--- src/rtl/fetch_unit.sv ---
// Instruction-fetch stage: owns the PC, issues one bus request at a time and hands the
// captured instruction to decode through a valid/stall handshake. Redirects squash stale fetches.
module fetch_unit #(
  parameter logic [63:0] RESET_PC = 64'h0000_0000_8000_0000
) (
  input  logic        clk,
  input  logic        reset,
  output logic        ireq_valid,
  output logic [63:0] ireq_addr,
  input  logic        iresp_addr_ok,
  input  logic        iresp_data_ok,
  input  logic [31:0] iresp_data,
  input  logic        redirect_valid,
  input  logic [63:0] redirect_pc,
  input  logic        stall,
  output logic        out_valid,
  output logic [31:0] out_instr,
  output logic [63:0] out_pc
);

  typedef enum logic [1:0] {
    StReq,
    StWait,
    StDrop,
    StHold
  } state_e;

  state_e      state_q, state_d;
  logic [63:0] pc_q, pc_d;
  logic        out_valid_q, out_valid_d;
  logic [31:0] out_instr_q, out_instr_d;
  logic [63:0] out_pc_q, out_pc_d;

  always_comb begin
    state_d     = state_q;
    pc_d        = pc_q;
    out_valid_d = out_valid_q;
    out_instr_d = out_instr_q;
    out_pc_d    = out_pc_q;

    if (redirect_valid) begin
      // A redirect outranks everything; only the bus bookkeeping decides REQ vs DROP.
      pc_d        = redirect_pc;
      out_valid_d = 1'b0;
      unique case (state_q)
        StReq:   state_d = iresp_addr_ok ? StDrop : StReq;
        StWait:  state_d = iresp_data_ok ? StReq : StDrop;
        StDrop:  state_d = iresp_data_ok ? StReq : StDrop;
        StHold:  state_d = StReq;
        default: state_d = StReq;
      endcase
    end else begin
      unique case (state_q)
        StReq: begin
          if (iresp_addr_ok) state_d = StWait;
        end
        StWait: begin
          if (iresp_data_ok) begin
            out_instr_d = iresp_data;
            out_pc_d    = pc_q;
            out_valid_d = 1'b1;
            pc_d        = pc_q + 64'd4;
            state_d     = StHold;
          end
        end
        StDrop: begin
          if (iresp_data_ok) state_d = StReq;
        end
        StHold: begin
          if (!stall) begin
            out_valid_d = 1'b0;
            state_d     = StReq;
          end
        end
        default: state_d = StReq;
      endcase
    end
  end

  always_ff @(posedge clk or posedge reset) begin
    if (reset) begin
      state_q     <= StReq;
      pc_q        <= RESET_PC;
      out_valid_q <= 1'b0;
      out_instr_q <= 32'd0;
      out_pc_q    <= 64'd0;
    end else begin
      state_q     <= state_d;
      pc_q        <= pc_d;
      out_valid_q <= out_valid_d;
      out_instr_q <= out_instr_d;
      out_pc_q    <= out_pc_d;
    end
  end

  assign ireq_valid = (state_q == StReq);
  assign ireq_addr  = pc_q;
  assign out_valid  = out_valid_q;
  assign out_instr  = out_instr_q;
  assign out_pc     = out_pc_q;

endmodule

--- config.mk ---
export PLATFORM = asap7
export DESIGN_NAME = fetch_unit
export DESIGN_NICKNAME = d
export VERILOG_FILES = /design/src/rtl/fetch_unit.sv
export SDC_FILE = /design/constraint.sdc
export NUM_CORES = 1
export LEC_CHECK = 0
export ABC_AREA = 1
export BUFFER_PORTS_ARGS = -buffer_cell BUFx2_ASAP7_75t_R
export CAP_MARGIN = 20
export CORE_ASPECT_RATIO = 1.2
export CORE_MARGIN = 1
export CORE_UTILIZATION = 35
export CORNER = TC
export DETAILED_ROUTE_END_ITERATION = 16
export GPL_ROUTABILITY_DRIVEN = 0
export GPL_TIMING_DRIVEN = 1
export SYNTH_ARGS = -nofsm -noshare
export SYNTH_HDL_FRONTEND = slang
export SYNTH_SLANG_ARGS = --single-unit
export TNS_END_PERCENT = 30
--- constraint.sdc ---
# times in ps, capacitances in fF
create_clock -name clk -period 880 [get_ports clk]
set_input_delay 220 -clock clk [delete_from_list [all_inputs] [get_ports clk]]
set_output_delay 220 -clock clk [all_outputs]
set_load 2 [all_outputs]
==> results.md, run 1 <==
- Clock network power share: about 25%
- Psw: 371 uW
- Die Y: between 20 and 25 um
- Detailed-route wire length per cell: between 2 and 2.5 um
- Hold slack: about 58 ps
- Switch share: between 30% and 40%
- Flop pwr share: roughly 37%
- Grt ovf: 0
- Register area: between 60 and 70 sq um
- CTS tree: done
- Starting density of the core: a little over a third
- Top_reg_cell synth: DFFASRHQNx1
- Antenna diode count: 0
- Post-route clock skew: ~7 ps
- Status: complete, no violations
- Hold Vio Cnt, Final: 0
- Synth Instances: 1,126
- Vias in the first global route: 10,100
- # Post-CTS Setup Buffers: 0
- M3 GRT Util: 19.6%
- Initial drt markers: around 210
- Post-synth ARST share: 100%
- Worst path required time: 933 ps
- Worst min-delay path class: reg -> reg
- Clk slew on worst S/H paths: approximately 13 ps
- Via count: around 11,000
- Crit path arrival time: 596 ps
- Crit share post-route: around 62%
- Gr usage total: about a tenth
- Gr busiest metal: M2
- Num rows: 82
- R2R Path Start: state_q[1]$_DFFE_PP0P_
- Synth area leader: DFFASRHQNx1
- Sum of negative setup slack: 0 ps
- P&R area growth vs syn: 24.7%
- Fmax: about 1800 MHz
- Max VDD drop: 2420 uV
- Number of port buffers: 263
- Share of layout cells above drive strength 1: a little under a quarter
- Crit path max fanout: 162
- Setup Viol. Count Final: 0
- Synth cell types: 32
- Mapped Area: ~140 sq um
- Minimum clock period: 543 ps
- Most used standard cell by instance count after synthesis: INVx1
- Crit path launch type: primary input
- Pwr dens: 5730 nW/um^2
- Core region area: a little over 400 sq um
- Clk sinks: ~160
- Largest net degree at the start of global routing: 163
- Width of the chip: 20.5 um
- First-pass GRT wire length: between 6000 and 7000 um
- Leakage Power: roughly 0.11 uW
- Fillers: about 2,200
- Hold buffers post-CTS: 0
- Hold Path Sink: out_pc[31]$_DFFE_PP0P_
- # DRC: 0
- Max_cap viols: 0
- CP Class: in -> reg
- Avg Cell Area, Syn: about 0.13 sq um
- R2R Setup Slk: 448 ps
- Clock latency on the worst-skew pair: 81 ps
- Die Area: 498 sq um
- Routed wire length: around 4100 um
- Clock buffer depth: 2
- Sequential cell area fraction in the yosys report: 42.8%
- P_int: approximately 660 uW
- Detailed placement HPWL: slightly above 3000 um
- Post_cts resized: 0
- Top Ports: ~260
- Level count of the clock H-tree: 4
- CTS root buf: BUFx8
- Reg-to-reg endpoint: ireq_addr[40]$_DFFE_PP0P_
- Top cell type's share of synthesized area: 42.8%
- Worst slew margin: about an eighth
- Worst Setup End Kind: register
- Commonest cells post-synth: INVx1, NOR2x1, DFFASRHQNx1
- Min-delay src: out_pc[31]$_DFFE_PP0P_
- Inserted Clock Buffers: 17
- Worst Tran Pin Value: between 200 and 300 ps
- Final Max Slew Viols: 0
- Hold Path Depth: 1
- M4 Use GR: under 10%
- Ys Warns: 1
- Seq cells post-synth: ~160
- Vias per std cell: roughly 6.6
- Ranking of synthesized cells by area: DFFASRHQNx1, NOR2x1, NAND2x1
- Nets: ~1,600
- RSZ-0062 raised after global routing: false
- Multi-input logic area: between 60 and 70 sq um
- Grt M2 use: roughly 22%
- ANT nets after route: 0
- Reg2Reg Depth: 8
- Comb pwr share: 38.0%
- Drt first pass iters: 6
[per-stage QoR]
step                      instance area, sq um  worst slack, ps  total power (uW)  instances  util, %
final                                      180              337              1030       1705     44.0
after global routing                       180              335              1070       1705     44.0
after CTS                                  180              343              1040       1705     44.0
after detailed placement                   172              265               775       1673     42.1
after global placement                     172              268               772       1673     42.1
after floorplan                            151             40.4               646       1288        -
[worst max-delay path by stage]
stage	from	endpoint	slack [ps]	cells after the start
global route	iresp_data_ok	ireq_addr[40]$_DFFE_PP0P_	335	7
detailed placement	iresp_data_ok	ireq_addr[25]$_DFFE_PP0P_	265	6
floorplan	reset	ireq_addr[31]$_DFFE_PP1P_	40	1
global placement	iresp_data_ok	ireq_addr[25]$_DFFE_PP0P_	268	6
CTS	iresp_data_ok	ireq_addr[25]$_DFFE_PP0P_	343	6
finish	iresp_data_ok	ireq_addr[40]$_DFFE_PP0P_	337	7
[logic make-up after synthesis]
| kind of cell | Yosys count | synth area share, % |
|---|---|---|
| other | 1 | 0.0303 |
| and+or+nand+nor | 466 | 29.7 |
| DFF | 163 | 42.8 |
| xor gates and xnor gates | 11 | 1.22 |
| AOI/OAI and AO/OA | 238 | 17.6 |
| buffers and inverters | 247 | 8.64 |
[flip-flops by register name, summed over array words and instances (netlist names)]
signal     flops
ireq_addr     64
out_pc        64
out_instr     32
state_q        2
out_valid      1
[placed cells by master, fill, tap and decap left out, types with 16 or more instances in the layout]
cell type / synthesis / final
NAND2x1: 136 / 136
OR3x1: 23 / 23
AOI21x1: 29 / 29
INVx1: 197 / 196
AND3x1: 67 / 67
NOR2x1: 180 / 180
AO21x1: 119 / 119
DFFASRHQNx1: 163 / 163
AND2x2: 23 / 23
BUFx16f: 0 / 16
BUFx2: 34 / 263
OAI21x1: 27 / 27
TIEHIx1: 1 / 163
AO22x1: 34 / 34
[power by group through the flow]
stage               Combinational [uW]  Sequential (uW)  Clock (uW)
global placement                   392              381           0
global route                       414              383         273
detailed placement                 394              381           0
CTS                                396              378         266
floorplan                          272              374           0
finish                             392              377         262
[per-layer routing]
metal | up-vias | wire [um]
M2 | 6257 | 1580
M5 | 0 | 132
M6 | 0 | 0
M7 | - | 0
M3 | 632 | 1960
M4 | 110 | 382
M1 | 4203 | -
[final cells by class]
class                      instances  share of cell area (%)
timing repair buffer             268                    11.0
tap                              164                    2.66
inverter                         200                    4.91
sequential                       163                    34.4
clock inverter                     8                   0.527
multi-input combinational        715                    38.9
clock buffer                      24                    3.68
tie                              163                    3.96
[critical path: stages]
cell	delay, ps
BUFx2	68
NAND2x2	51
NOR2x2	23
BUFx10	67
AND3x1	58
AOI22x1	13
NAND2x1	19
Power figures use the tool's default switching activity.
==> inputs of run 2 (changes only) <==
clock period = 540 ps   (was 880 ps; I/O delays follow)
==> results.md, run 2 (synthesis results as in run 1) <==
- Drt first pass iters: 4 (-2)
- First-pass GRT wire length: 6120 um (+2.0%)
- CP Class: reg -> reg
- RSZ-0062 raised after global routing: false
- Reg-to-reg endpoint: ireq_addr[13]$_DFFE_PP0P_
- Vias per std cell: 6.64 (+1.1%)
- Grt ovf: 0 (unchanged)
- Crit path max fanout: 116 (-28%)
- Worst min-delay path class: reg -> reg
- Crit-path max cell delay: 86 ps (+18 ps)
- Top Ports: 264 (unchanged)
- Most common cell on crit path: NOR2x1
- Final Max Slew Viols: 0 (unchanged)
- Clk sinks: 163 (unchanged)
- Leakage Power: 0.115 uW (+0.92%)
- Worst path required time: 611 ps (-322 ps)
- Core region area: 409 sq um (unchanged)
- Post-route clock skew: 7.01 ps (-0.144 ps)
- Clk slew on worst S/H paths: 13 ps (about the same)
- Non-filler cells, final: 1,710 (+0.29%)
- Antenna diode count: 0 (unchanged)
- Reg2Reg Depth: 8 (unchanged)
- Num rows: 82 (unchanged)
- Initial drt markers: 294 (+39%)
- CTS tree: done
- Setup Viol. Count Final: 0 (unchanged)
- Critical path startpoint: state_q[1]$_DFFE_PP0P_
- Crit path arrival time: 557 ps (-40 ps)
- Gr usage total: 10.0% (+0.26 points)
- Crit path cell chain: INVx2 > NOR2x1 > NAND2x2 > NOR2x2 > BUFx10 > NAND2x1 > NOR2x1 > AO221x1
- Cell depth of the worst setup path: 8 (+1)
- ANT nets after route: 0 (unchanged)
- Hold buffers post-CTS: 0 (unchanged)
- Vias in the first global route: 10,200 (+0.62%)
- Level count of the clock H-tree: 4 (unchanged)
- Minimum clock period: around 490 ps
- Number of port buffers: 263 (unchanged)
- Nets: 1,636 (+0.37%)
- Fin area: 180 sq um (+0.18%)
- Post_cts resized: 0 (unchanged)
- Die Area: 498 sq um (unchanged)
- Crit share post-route: 90.0%
- Clock latency on the worst-skew pair: 81 ps (about the same)
- Largest net degree at the start of global routing: 117 (-28%)
- CP Buf/Inv Count: 2 (unchanged)
- Most common cell after layout, fill and taps aside: BUFx2
- Crit path launch type: register
- Via count: 11,400 (+1.4%)
- Detailed-route wire length per cell: 2.42 um (+1.9%)
- Worst slew margin: 0.297% (-12 points)
- Dpl cell area: 173 sq um (+0.36%)
- Sum of negative setup slack: 0 ps (unchanged)
- DP Cell Count: 1,678 (+0.30%)
- Max_cap viols: 0 (unchanged)
- Worst Tran Pin Value: 319 ps (+38.6 ps)
- Fmax: slightly above 2000 MHz
- Pwr dens: 9230 nW/um^2 (+61%)
- Status: complete, no violations
- Slowest CP cell: DFFASRHQNx1
- P&R area growth vs syn: 24.9%
- Worst Setup End Kind: register
- CTS root buf: BUFx8
- R2R Setup Slk: 54 ps (-394 ps)
- Die Y: 24.2 um (unchanged)
- Routed wire length: 4140 um (+2.2%)
- Max VDD drop: 3270 uV (+35%)
- Final Util: 44.1% (+0.078 points)
- # DRC: 0 (unchanged)
- Inserted Clock Buffers: 17 (unchanged)
- Clock buffer depth: 2 (unchanged)
- Setup crit end: ireq_addr[13]$_DFFE_PP0P_
- Share of layout cells above drive strength 1: 23.8% (+0.25 points)
- Starting density of the core: 35.3% (unchanged)
- R2R Path Start: state_q[1]$_DFFE_PP0P_
- Width of the chip: 20.5 um (unchanged)
- Critical path's top delay family: simple AND/OR/NAND/NOR gates
- Detailed placement HPWL: 3140 um (+3.3%)
- Most frequent cells in the layout: BUFx2, INVx1, NOR2x1, DFFASRHQNx1, TIEHIx1
- Hold Path Depth: 1 (unchanged)
- # Post-CTS Setup Buffers: 0 (unchanged)
- Hold Vio Cnt, Final: 0 (unchanged)
run 2: power breakdown:
part | switching (uW) | internal [uW]
logic | 347 | 296
clock network | 158 | 246
registers | 99.5 | 516
total | 604 | 1060
run 2: how the worst min path moves through the flow:
stage,start,endpoint,slack [ps]
after floorplan,out_pc[20]$_DFFE_PP0P_,out_pc[20]$_DFFE_PP0P_,55
after global placement,out_pc[20]$_DFFE_PP0P_,out_pc[20]$_DFFE_PP0P_,58
after detailed placement,out_pc[20]$_DFFE_PP0P_,out_pc[20]$_DFFE_PP0P_,58
after CTS,out_pc[20]$_DFFE_PP0P_,out_pc[20]$_DFFE_PP0P_,58
after global routing,out_pc[20]$_DFFE_PP0P_,out_pc[20]$_DFFE_PP0P_,60
final,out_pc[20]$_DFFE_PP0P_,out_pc[20]$_DFFE_PP0P_,57
run 2: stage by stage:
stage          hold WS, ps  total power (uW)  setup slack [ps]
6_report              56.9              1660              54.2
2_1_floorplan         55.0              1050              94.0
5_1_grt               59.5              1730              87.1
3_5_place_dp          57.9              1270              49.5
4_1_cts               57.6              1670               126
3_3_place_gp          57.9              1260              53.2
run 2: worst reg2reg max path: stages, from the launching register on:
cell and delay, ps:
DFFASRHQNx1 86, INVx2 17, NOR2x1 18, NAND2x2 41, NOR2x2 56, BUFx10 55
NAND2x1 151, NOR2x1 23, AO221x1 33
run 2: layer usage:
| metal | vias to the layer above | routed length (um) | GRT usage (%) |
|---|---|---|---|
| M4 | 118 | 351 | 3.16 |
| M3 | 651 | 2020 | 20.2 |
| M7 | - | 0 | 0 |
| M2 | 6377 | 1610 | 22.4 |
| M5 | 0 | 161 | 3.20 |
| M1 | 4214 | - | - |
| M6 | 0 | 0 | 0 |
run 2: layout make-up:
type,count,area (sq um)
fillers,2230,229
well taps,164,4.78
inverters,200,8.85
clock buffers,25,6.28
clock inverters,6,0.539
repair buffers,274,20.8
multi-input cells,715,70.0
tie cells,163,7.13
flip-flops and latches,163,61.8
==> inputs of run 3 (changes only) <==
CORE_UTILIZATION = 45   (was 35)
PLACE_DENSITY = 0.7   (was unset)
==> results.md, run 3 (synthesis results as in run 1) <==
- Status: complete, no violations
- Gr usage total: 11.4% (+1.4 points)
- Worst Setup End Kind: register
- Fillers: 1,780 (-20%)
- Hold Vio Cnt, Final: 0 (unchanged)
- ANT nets after route: 0 (unchanged)
- Crit share post-route: 76.7% (-13 points)
- Psw: 589 uW (-2.4%)
- P&R area growth vs syn: 23.0%
- CTS tree: done
- Level count of the clock H-tree: 4 (unchanged)
- Vias per std cell: 6.69 (+0.72%)
- Slowest CP cell: AND2x2
- Max VDD drop: 4370 uV (+34%)
- RSZ-0062 raised after global routing: false
- Comb pwr share: 40.3% (+1.6 points)
- Share of layout cells above drive strength 1: 23.7% (-0.099 points)
- Antenna diode count: 0 (unchanged)
- Setup Viol. Count Final: 0 (unchanged)
- Worst path required time: 618 ps (+7 ps)
- Initial drt markers: 272 (-7.5%)
- Critical path's top delay family: simple AND/OR/NAND/NOR gates
- Hold buffers post-CTS: 0 (unchanged)
- P_int: 980 uW (-7.5%)
- Sum of negative setup slack: 0 ps (unchanged)
- Minimum clock period: 414 ps (-71.5 ps)
- Crit path max fanout: 45 (-61%)
- Wl on M2: 1330 um (-17%)
- Die Y: 21.6 um (-11%)
- Fin area: 178 sq um (-1.5%)
- Core region area: 317 sq um (-22%)
- Flop pwr share: 39.1% (+2.1 points)
- Post-route clock skew: 12.9 ps (+5.90 ps)
- Crit-path max cell delay: 99 ps (+13 ps)
- Most frequent cells in the layout: BUFx2, INVx1, NOR2x1, DFFASRHQNx1, TIEHIx1
- Clock buffer depth: 2 (unchanged)
- Most common cell after layout, fill and taps aside: BUFx2
- Final Max Slew Viols: 0 (unchanged)
- DR WL M3: 1830 um (-9.1%)
- Worst slew margin: 20.0% (+20 points)
- Drt first pass iters: 3 (-1)
- CP Buf/Inv Count: 2 (unchanged)
- Inserted Clock Buffers: 17 (unchanged)
- Clk sinks: 163 (unchanged)
- Starting density of the core: 45.5% (+10 points)
- Nets: 1,633 (-0.18%)
- Post_cts resized: 0 (unchanged)
- Dpl cell area: 172 sq um (-0.51%)
- Post-Place Setup Slack: 99.5 ps (+50.0 ps)
- Die Area: 397 sq um (-20%)
- # Post-CTS Setup Buffers: 0 (unchanged)
- Crit path launch type: register
- Routed wire length: 3740 um (-9.5%)
- Num rows: 72 (-12%)
- Setup ws final: 126 ps (+71.5 ps)
- Hold slack: 56.6 ps (-0.320 ps)
- Detailed placement HPWL: 2820 um (-10%)
- M4 wire len: 423 um (+21%)
- CTS root buf: BUFx4
- Clk slew on worst S/H paths: 17 ps (+4 ps)
- Switch share: 37.6% (+1.2 points)
- Via count: 11,300 (-0.57%)
- Detailed-route wire length per cell: 2.22 um (-8.4%)
- Largest net degree at the start of global routing: 124 (+6.0%)
- Worst Tran Pin Value: 256 ps (-63.0 ps)
- First-pass GRT wire length: 5660 um (-7.5%)
- Top Ports: 264 (unchanged)
- Crit path cell chain: INVx2 > NOR2x1 > NAND2x2 > AND2x2 > INVx1 > OA21x2 > AO21x1
- Fmax: 2410 MHz (+17%)
- # DRC: 0 (unchanged)
- Clock network power share: 20.5% (-3.8 points)
- Width of the chip: 18.3 um (-11%)
- Leakage Power: 0.111 uW (-3.6%)
- Number of port buffers: 263 (unchanged)
- Vias in the first global route: 10,200 (+0.059%)
- Pwr dens: 8840 nW/um^2 (-4.2%)
- Worst min-delay path class: reg -> reg
- Crit path arrival time: 492 ps (-65 ps)
- CP Class: reg -> reg
- Grt ovf: 0 (unchanged)
- Clock latency on the worst-skew pair: 93 ps (+13 ps)
- Max_cap viols: 0 (unchanged)
==> run 3: layout make-up <==
class	instances	area (sq um)	area share (%)
clock buffers	21	4.16	2.34
clock inverters	11	1.31	0.739
inverters	200	8.85	4.99
multi-input cells	715	70.0	39.4
flip-flops and latches	163	61.8	34.8
well taps	144	4.20	2.37
tie cells	163	7.13	4.02
repair buffers	271	20.1	11.3
==> run 3: final timing paths <==
path                       cells after the start  slack [ps]              startpoint                   endpoint
max                                            7         126  state_q[1]$_DFFE_PP0P_  ireq_addr[19]$_DFFE_PP0P_
min                                            1          57  out_pc[20]$_DFFE_PP0P_     out_pc[20]$_DFFE_PP0P_
max reg2reg                                    7         126  state_q[1]$_DFFE_PP0P_  ireq_addr[19]$_DFFE_PP0P_
min reg2reg                                    1          57  out_pc[20]$_DFFE_PP0P_     out_pc[20]$_DFFE_PP0P_
max in group asynchronous                      3         312                   reset     out_pc[28]$_DFFE_PP0P_
min in group asynchronous                      2          69                   reset  out_instr[29]$_DFFE_PP0P_
==> run 3: per-layer routing <==
layer / vias to the layer above / GRT usage, % / share of wire [%]
M7: - / 0 / 0
M5: 0 / 3.58 / 4.2
M4: 137 / 3.81 / 11
M2: 6207 / 25.2 / 36
M1: 4209 / - / -
M3: 742 / 23.2 / 49
M6: 0 / 0 / 0
==> run 3: per-stage QoR <==
stage          power (uW)  util (%)  std cells
4_1_cts              1580      56.0       1688
3_5_place_dp         1260      54.3       1656
3_3_place_gp         1250      54.3       1656
6_report             1570      56.0       1688
5_1_grt              1630      56.0       1688
2_1_floorplan        1050         -       1288
==> run 3: power by group through the flow <==
stage                     registers (uW)  clock network (uW)  logic [uW]
after global placement               620                   0         632
after global routing                 623                 337         669
final                                614                 322         633
after CTS                            615                 327         639
after floorplan                      608                   0         443
after detailed placement             622                   0         636
==> run 3: worst reg2reg max path: stages (launching register included) <==
cell         delay (ps)
DFFASRHQNx1          88
INVx2                17
NOR2x1               18
NAND2x2              39
AND2x2              101
INVx1                86
OA21x2               38
AO21x1               20
